### config.mk
export PLATFORM = asap7
export DESIGN_NAME = nco_sweep_ctrl
export DESIGN_NICKNAME = d
export VERILOG_FILES = /design/src/rtl/dsm_pkg.sv /design/src/rtl/dwell_timer.sv /design/src/rtl/nco_sweep_ctrl.sv
export SDC_FILE = /design/constraint.sdc
export NUM_CORES = 1
export LEC_CHECK = 0
export BUFFER_PORTS_ARGS = -buffer_cell BUFx3_ASAP7_75t_R
export CORE_UTILIZATION = 55
export CORNER = WC
export CTS_CLUSTER_SIZE = 30
export DETAILED_ROUTE_END_ITERATION = 7
export GPL_ROUTABILITY_DRIVEN = 0
export HOLD_SLACK_MARGIN = 15.0
export PLACE_DENSITY = 0.83
export SLEW_MARGIN = 5
export SYNTH_ARGS = -nofsm -noshare
export SYNTH_HDL_FRONTEND = slang
export SYNTH_SLANG_ARGS = --single-unit
### constraint.sdc
# times in ps, capacitances in fF
create_clock -name aclk -period 2270 [get_ports aclk]
set_input_delay 340.5 -clock aclk [delete_from_list [all_inputs] [get_ports aclk]]
set_output_delay 340.5 -clock aclk [all_outputs]
set_load 2 [all_outputs]
### src/rtl/dsm_pkg.sv
// Shared types and constants for the dsm_core front end.
package dsm_pkg;
  localparam int ACC_WIDTH = 32;

  typedef enum logic {SWEEP_SAW = 1'b0, SWEEP_TRI = 1'b1} sweep_mode_t;
  typedef enum logic [1:0] {IDLE, RUN, DONE} sweep_state_t;
endpackage

### src/rtl/dwell_timer.sv
// Loadable down-counter; expire is high in the last held cycle so the
// caller acts on the edge exactly D cycles after the load.
module dwell_timer #(
  parameter int DWELL_WIDTH = 16
) (
  input  logic                   clk,
  input  logic                   rst,
  input  logic                   load,
  input  logic [DWELL_WIDTH-1:0] load_val,
  output logic                   expire
);
  logic [DWELL_WIDTH-1:0] cnt;

  always_ff @(posedge clk or posedge rst) begin
    if (rst)                cnt <= '0;
    else if (load)          cnt <= (load_val == '0) ? DWELL_WIDTH'(1) : load_val;
    else if (cnt != '0)     cnt <= cnt - 1'b1;
  end

  assign expire = (cnt == DWELL_WIDTH'(1));
endmodule

### src/rtl/nco_sweep_ctrl.sv
// Linear sawtooth/triangle sweep of the NCO phase increment feeding dsm_core.
module nco_sweep_ctrl
  import dsm_pkg::*;
#(
  parameter int ACC_WIDTH   = dsm_pkg::ACC_WIDTH,
  parameter int DWELL_WIDTH = 16,
  parameter int COUNT_WIDTH = 8
) (
  input  logic                   aclk,
  input  logic                   rst,
  input  logic                   cfg_valid,
  output logic                   cfg_ready,
  input  logic [ACC_WIDTH-1:0]   cfg_start_step,
  input  logic [ACC_WIDTH-1:0]   cfg_stop_step,
  input  logic [ACC_WIDTH-1:0]   cfg_delta,
  input  logic [DWELL_WIDTH-1:0] cfg_dwell,
  input  logic                   cfg_mode,
  input  logic [COUNT_WIDTH-1:0] cfg_n_sweeps,
  input  logic                   abort,
  output logic [ACC_WIDTH-1:0]   nco_step,
  output logic                   nco_step_enable,
  output logic                   busy,
  output logic                   sweep_done,
  output logic [COUNT_WIDTH-1:0] sweep_count
);
  sweep_state_t state, state_nxt;
  sweep_mode_t  mode_r;

  logic [ACC_WIDTH-1:0]   start_r, stop_r, delta_r;
  logic [DWELL_WIDTH-1:0] dwell_r;
  logic [COUNT_WIDTH-1:0] n_r;
  logic first, toward_stop, up_init;

  logic [ACC_WIDTH-1:0] tgt, base, lim, step_calc, next_val;
  logic [ACC_WIDTH:0]   sum, diff;
  logic [COUNT_WIDTH:0] cnt_inc;
  logic dir_up, up, at_end, last, expire, step_go, write;

  // toward_stop tracks which half of a triangle we are in; saw keeps it set
  assign tgt     = toward_stop ? stop_r : start_r;
  assign dir_up  = toward_stop ? up_init : !up_init;
  assign at_end  = (nco_step == tgt) || (delta_r == '0);
  assign cnt_inc = {1'b0, sweep_count} + 1'b1;
  assign last    = (n_r != '0) && (cnt_inc == {1'b0, n_r});
  assign step_go = (state == RUN) && !abort && (first || expire);
  assign write   = step_go && (first || !at_end || !last);

  // At an endpoint a triangle restarts from that endpoint heading back
  always_comb begin
    base = nco_step;
    lim  = tgt;
    up   = dir_up;
    if (at_end) begin
      base = tgt;
      lim  = toward_stop ? start_r : stop_r;
      up   = !dir_up;
    end
    sum  = {1'b0, base} + {1'b0, delta_r};
    diff = {1'b0, base} - {1'b0, delta_r};
    if (up) step_calc = (sum[ACC_WIDTH]  || sum[ACC_WIDTH-1:0]  >= lim) ? lim : sum[ACC_WIDTH-1:0];
    else    step_calc = (diff[ACC_WIDTH] || diff[ACC_WIDTH-1:0] <= lim) ? lim : diff[ACC_WIDTH-1:0];
  end

  always_comb begin
    next_val = step_calc;
    if (first)
      next_val = start_r;
    else if (at_end && (mode_r == SWEEP_SAW || delta_r == '0))
      next_val = start_r;
  end

  always_ff @(posedge aclk or posedge rst) begin
    if (rst) state <= IDLE;
    else     state <= state_nxt;
  end

  always_comb begin
    state_nxt = state;
    case (state)
      IDLE:    if (cfg_valid) state_nxt = RUN;
      RUN:     if (abort) state_nxt = IDLE;
               else if (step_go && !first && at_end && last) state_nxt = DONE;
      DONE:    state_nxt = IDLE;
      default: state_nxt = IDLE;
    endcase
  end

  always_comb begin
    cfg_ready  = (state == IDLE);
    busy       = (state == RUN) && !first;
    sweep_done = (state == DONE);
  end

  always_ff @(posedge aclk or posedge rst) begin
    if (rst) begin
      start_r         <= '0;
      stop_r          <= '0;
      delta_r         <= '0;
      dwell_r         <= '0;
      n_r             <= '0;
      mode_r          <= SWEEP_SAW;
      first           <= 1'b0;
      toward_stop     <= 1'b1;
      up_init         <= 1'b1;
      nco_step        <= '0;
      nco_step_enable <= 1'b0;
      sweep_count     <= '0;
    end else begin
      nco_step_enable <= write;
      if (state == IDLE && cfg_valid) begin
        start_r     <= cfg_start_step;
        stop_r      <= cfg_stop_step;
        delta_r     <= cfg_delta;
        dwell_r     <= cfg_dwell;
        n_r         <= cfg_n_sweeps;
        mode_r      <= sweep_mode_t'(cfg_mode);
        up_init     <= (cfg_stop_step >= cfg_start_step);
        toward_stop <= 1'b1;
        first       <= 1'b1;
      end
      if (write) nco_step <= next_val;
      if (step_go) begin
        first <= 1'b0;
        if (first)
          sweep_count <= '0;
        else if (at_end) begin
          if (sweep_count != '1) sweep_count <= sweep_count + 1'b1;
          if (mode_r == SWEEP_TRI) toward_stop <= !toward_stop;
        end
      end
    end
  end

  dwell_timer #(.DWELL_WIDTH(DWELL_WIDTH)) u_dwell (
    .clk      (aclk),
    .rst      (rst),
    .load     (write),
    .load_val (dwell_r),
    .expire   (expire)
  );
endmodule

==> results of run 1 <==
[state kept, by name (all words and copies together), names as in the netlist]
signal,count
start_r,32
u_dwell.cnt,16
dwell_r,16
stop_r,32
nco_step_enable,1
toward_stop,1
delta_r,32
state,2
sweep_count,8
mode_r,1
first,1
n_r,8
nco_step,32
up_init,1
[where the power goes]
| group | internal [mW] | switching (mW) | total (mW) |
|---|---|---|---|
| combinational | 0.274 | 0.303 | 0.580 |
| clock | 0.0443 | 0.0384 | 0.0828 |
| sequential | 0.0996 | 0.0304 | 0.130 |
[logic make-up after synthesis]
logic type | after synthesis | synth area share, %
AND/OR/NAND/NOR | 869 | 27.7
AO/OA/AOI/OAI | 794 | 31.1
buffers and inverters | 353 | 7.03
flip-flops | 183 | 23.7
XOR/XNOR | 146 | 8.02
adder cells (fa/ha/maj) | 51 | 2.38
other | 1 | 0.0149
[metal layers]
metal	share of wire [%]	wire length [um]	global-route usage, %
M7	0.036	3	0
M6	0.13	11	0
M5	4.2	351	4.08
M4	18	1530	6.33
M3	48	3990	31.6
M2	30	2490	35.2
[worst max path at each step]
stage,startpoint,to
2_1_floorplan,toward_stop,nco_step[13]
3_3_place_gp,toward_stop,nco_step[3]
3_5_place_dp,toward_stop,nco_step[3]
4_1_cts,toward_stop,nco_step[3]
5_1_grt,toward_stop,nco_step[4]
6_report,toward_stop,nco_step[26]
[metrics by stage]
| stage | utilization (%) | instance area (um2) | hold slack, ps | cells | setup slack [ps] |
|---|---|---|---|---|---|
| 4_1_cts | 60.6 | 320 | 93.6 | 2819 | 206 |
| 3_3_place_gp | 58.9 | 311 | 93.5 | 2787 | 267 |
| 2_1_floorplan | - | 301 | 86.0 | 2579 | 474 |
| 6_report | 60.6 | 320 | 95.4 | 2819 | 170 |
| 5_1_grt | 60.6 | 320 | 96.7 | 2819 | 150 |
| 3_5_place_dp | 58.9 | 311 | 93.6 | 2787 | 232 |
[worst max-delay path: cells and delay by family, from the launching register on]
kind / cells / cell delay (ps)
simple gates: 10 / 649
compound gates: 12 / 588
buf+inv: 5 / 336
fa+ha+maj: 4 / 229
xor+xnor: 2 / 144
flops: 1 / 96
[layout by cell type, fill, tap and decap left out, types with 14 or more instances in the layout]
cell / count
OA21x2: 190
OA211x2: 71
XNOR2x2: 131
AO221x1: 40
TIEHIx1: 183
MAJx2: 47
AO22x1: 14
AO31x2: 20
BUFx16f: 16
OR2x2: 71
OAI21x1: 32
AND2x2: 175
OA31x2: 16
INVx1: 202
AND4x1: 51
AOI21x1: 58
AO32x1: 25
DFFASRHQNx1: 183
NOR2x1: 62
NAND3x1: 30
AO21x1: 263
NAND2x1: 203
BUFx3: 168
AND3x1: 113
OR4x1: 41
OR3x1: 85
[final cells by class]
class | instances | area (um2) | share of cell area, %
Multi-Input combinational cell | 1860 | 203 | 63.4
Sequential cell | 183 | 69.4 | 21.7
Timing Repair Buffer | 186 | 16.5 | 5.14
Inverter | 205 | 9.04 | 2.82
Tie cell | 183 | 8.00 | 2.50
Clock buffer | 17 | 5.31 | 1.66
Tap cell | 170 | 4.96 | 1.55
Clock inverter | 15 | 3.91 | 1.22
==> results.cfg, run 1 <==
[outcome]
status = completed

[drt]
vias = 25331
wire_per_inst_um = 2.97
dr.pass1.iters = 5
ant_nets = 0
drt-initial-drc-count = 752
drt_wl_total_um = 8380
vias_per_cell = 8.99
drc = 0

[worst_setup_path]
cp.arrival_ps = 2181
cp_slowest_cell = BUFx2
start_kind = flip-flop
endpoint_kind = flip-flop
path_common_cell = AO21x1
reg2reg_depth = 33
crit_fanout = 39
crit_required_ps = 2351
r2r_end = nco_step[26]
timing.rr.start = toward_stop
max_stage_delay_ps = 126
ff2ff_setup_slack_ps = 170
worstSetupPathType = flip-flop to flip-flop

[clock_network]
tritoncts = built
cts.sinks = 183
htreeDepth = 4
clk_pin_slew_worst_paths_ps = 24
cts_hold_buf = 0
cts_root_buf = BUFx8
cts_resized = 0
clkLatencyLatePin_ps = 120
cts_setup_buffers = 0
cts_buffers = 17
clockBufferDepth = 2

[floorplanning]
initial_core_util_pct = 55.5
io_pins = 169
die_y_um = 25.1
rows = 85
core_um2 = 528
die-area_um2 = 629
die_w_um = 25.1

[worst_hold_path]
holdCritStartpoint = dwell_r[7]
hp-class = flip-flop to flip-flop
holdPathEnd = u_dwell.cnt[7]
worstHoldPathCells = 1

[finish]
syn_to_final_growth_pct = 9.23
diodes = 0
nFillCells = 2586
drive_gt1_share_pct = 37.0
fin_nets = 2765

[synth]
synthMostInstantiatedCell = AO21x1
synth_sequential_area_ratio_pct = 23.7
yosys.cell_types.count = 48
ys_top_cells_by_count = 263 x AO21x1, 204 x INVx1, 203 x NAND2x1
yosysTopAreaCell = DFFASRHQNx1
syn_inst = 2397
synth_top_area_share_pct = 23.7
ys_ff_latch = 183
syn-cell-area_um2 = 293
synthTopCellsByArea = DFFASRHQNx1 24%, AO21x1 7.9%, XNOR2x2 7.2%, OA21x2 6.6%, NAND2x1 6.1%
synth_ff_type = DFFASRHQNx1
yosysWarnings = 1
synth.avg_cell_area_um2 = 0.122
synthArstFlopShare_pct = 100

[sta]
fin_setup_tns_ps = 0
drv_slew = 0
fmax_mhz = 476
max_slew_margin_pct = 15.8
min_period_ps = 2100
finalHoldViolCount = 0
finalSetupViolations = 0
skew_ps = 12.1
rsz0062_at_grt = no
min_period_over_period_pct = 92.5
worstMarginPinSlew_ps = 269

[global_route]
grt.overflow.total = 0
grt_pass1_vias = 21932
grt_pass1_wl_um = 12300
grtUsageTotal_pct = 15.8
grt_max_degree = 102

[flow_run]
drv_cap = 0

[power_and_ir_drop]
peakVddDrop_uv = 1110
total_power_uw = 793
powerDensity_mw_per_mm2 = 2480
leakagePower_nw = 3230

[placed_design]
port_buffers = 168
hpwl_um = 6720
Power figures use the tool's default switching activity.
==> run 2, diff against run 1 <==
--- a/config.mk
+++ b/config.mk
@@ -5,14 +5,16 @@
 export SDC_FILE = /design/constraint.sdc
 export NUM_CORES = 1
 export LEC_CHECK = 0
+export ABC_AREA = 1
 export BUFFER_PORTS_ARGS = -buffer_cell BUFx3_ASAP7_75t_R
+export CAP_MARGIN = 25
 export CORE_UTILIZATION = 55
 export CORNER = WC
 export CTS_CLUSTER_SIZE = 30
 export DETAILED_ROUTE_END_ITERATION = 7
 export GPL_ROUTABILITY_DRIVEN = 0
 export HOLD_SLACK_MARGIN = 15.0
-export PLACE_DENSITY = 0.83
+export PLACE_DENSITY = 0.82
 export SLEW_MARGIN = 5
 export SYNTH_ARGS = -nofsm -noshare
 export SYNTH_HDL_FRONTEND = slang
==> run 2 against run 1 <==
  * Global-route usage fell by 1.5 points
  * Wire length rose by 9.5%
  * Largest cell class unchanged
  * Largest power group unchanged
  * Critical endpoint is now nco_step[16]
  * Setup slack got worse by 10 ps
  * Utilization fell by 0.62 points
  * Die area rose by 23%
==> results.cfg, run 2 <==
[synth]
synth_sequential_area_ratio_pct = 18.9
yosysTopAreaCell = DFFASRHQNx1
ys_top_cells_by_count = 648 x NOR2x1, 585 x NAND2x1, 456 x INVx1
synth.avg_cell_area_um2 = 0.107
yosysWarnings = 1
syn-cell-area_um2 = 367
syn_inst = 3416
synth_top_area_share_pct = 18.9
synthArstFlopShare_pct = 100
synthMostInstantiatedCell = NOR2x1
ys_ff_latch = 183
yosys.cell_types.count = 40
synth_ff_type = DFFASRHQNx1
synthTopCellsByArea = DFFASRHQNx1 19%, NOR2x1 15%, NAND2x1 14%, OAI21x1 13%, AOI21x1 10%

[power_and_ir_drop]
pwr-share-seq_pct = 13.5
powerDensity_mw_per_mm2 = 2480
combPwrFrac_pct = 78.1
total_power_uw = 981
p_switching_uw = 565
p_int_uw = 412
power_frac_clock_pct = 8.5
leakagePower_nw = 3720
swShare_pct = 57.6
peakVddDrop_uv = 946

[clock_network]
tritoncts = built
cts_root_buf = BUFx8
cts_buffers = 17
clk_pin_slew_worst_paths_ps = 24
htreeDepth = 4
cts_resized = 0
clkLatencyLatePin_ps = 130
cts.sinks = 183
cts_setup_buffers = 0
cts_hold_buf = 0
clockBufferDepth = 2

[worst_hold_path]
holdCritStartpoint = sweep_count[3]
holdPathEnd = sweep_count[3]
worstHoldPathCells = 1
hp-class = flip-flop to flip-flop

[worst_setup_path]
cp_top_family = simple AND/OR/NAND/NOR gates
critPathBufInv = 7
crit_required_ps = 2350
path_common_cell = NAND2x1
crit_fanout = 35
max_stage_delay_ps = 162
cp_slowest_cell = DFFASRHQNx1
endpoint_kind = flip-flop
cp_num_cells = 40
startpoint = toward_stop
cp.arrival_ps = 2190
reg2reg_depth = 40
start_kind = flip-flop
r2r_end = nco_step[16]
ff2ff_setup_slack_ps = 160
timing.rr.start = toward_stop
worstSetupPathType = flip-flop to flip-flop

[finish]
nFillCells = 3533
syn_to_final_growth_pct = 8.09
fin_cells = 3931
seq_area_um2 = 69.4
mostFrequentLayoutCells = 648 x NOR2x1, 585 x NAND2x1, 453 x INVx1
diodes = 0
multi_input_area_um2 = 266
drive_gt1_share_pct = 13.6
final_common_cell = NOR2x1
utilization_pct = 60.0
fin_area_um2 = 396
fin_nets = 3809

[placed_design]
placed_area_um2 = 388
dpl.cell_count = 3899
place_ws_ps = 221
hpwl_um = 7760
port_buffers = 168

[global_route]
grt_pass1_wl_um = 13900
grt_pass1_vias = 25857
grtUsageTotal_pct = 14.3
grt_max_degree = 79
grt.overflow.total = 0

[sta]
finalSetupViolations = 0
finalHoldViolCount = 0
min_period_over_period_pct = 93.0
fmax_mhz = 474
rsz0062_at_grt = no
finalWorstSetupSlack_ps = 160
worstMarginPinSlew_ps = 272
fin_setup_tns_ps = 0
timing.hold.ws_ps = 84.1
drv_slew = 0
min_period_ps = 2110
skew_ps = 20.8
max_slew_margin_pct = 14.8

[drt]
drt-initial-drc-count = 590
ant_nets = 0
vias = 29724
drt_wl_total_um = 9180
drc = 0
wire_per_inst_um = 2.33
vias_per_cell = 7.56
dr.pass1.iters = 4

[floorplanning]
io_pins = 169
rows = 95
die_y_um = 27.8
die_w_um = 27.8
core_um2 = 661
die-area_um2 = 774
initial_core_util_pct = 55.5

[flow_run]
drv_cap = 0

[outcome]
status = completed
-- run 2: cell count changes after synthesis, moves of 80 or more --
cell	before	now
NAND2x1	203	585
AND2x2	175	95
OAI21x1	32	403
XNOR2x2	131	10
OA21x2	190	67
AOI21x1	58	320
INVx1	204	456
NOR2x1	62	648
-- run 2: worst max-delay path by stage --
stage	slack [ps]	endpoint
after global placement	264	nco_step[2]
after global routing	111	nco_step[17]
final	160	nco_step[16]
after floorplan	671	nco_step[14]
after detailed placement	221	nco_step[2]
after CTS	201	nco_step[16]
-- run 2: cell type report --
cell class	instances	share of cell area, %
multi-input combinational	2636	67.1
sequential	183	17.5
inverter	461	5.14
timing repair buffer	198	4.37
tie	183	2.02
tap	238	1.75
clock buffer	19	1.44
clock inverter	13	0.677
-- run 2: kinds of logic (layout without fill, tap and decap cells) --
kind of cell | count (synthesis) | in the layout | synth area share, %
xor gates and xnor gates | 62 | 62 | 2.71
adders and majority gates | 17 | 17 | 0.688
and+or+nand+nor | 1470 | 1470 | 36.3
other | 1 | 183 | 0.0119
DFF | 183 | 183 | 18.9
buffers and inverters | 596 | 691 | 8.54
AOI/OAI and AO/OA | 1087 | 1087 | 32.8
-- run 2: power groups by stage --
stage	clock, mW	sequential (mW)	combinational [mW]
global placement	0	0.132	0.747
finish	0.0832	0.132	0.766
detailed placement	0	0.132	0.753
CTS	0.0841	0.131	0.756
floorplan	0	0.120	0.663
global route	0.0866	0.133	0.795
-- run 2: metal layers --
| layer | routed length, um | track usage (%) |
|---|---|---|
| M7 | 1 | 0 |
| M6 | 3 | 0 |
| M5 | 239 | 2.68 |
| M4 | 1450 | 5.40 |
| M3 | 4250 | 27.2 |
| M2 | 3230 | 34.6 |
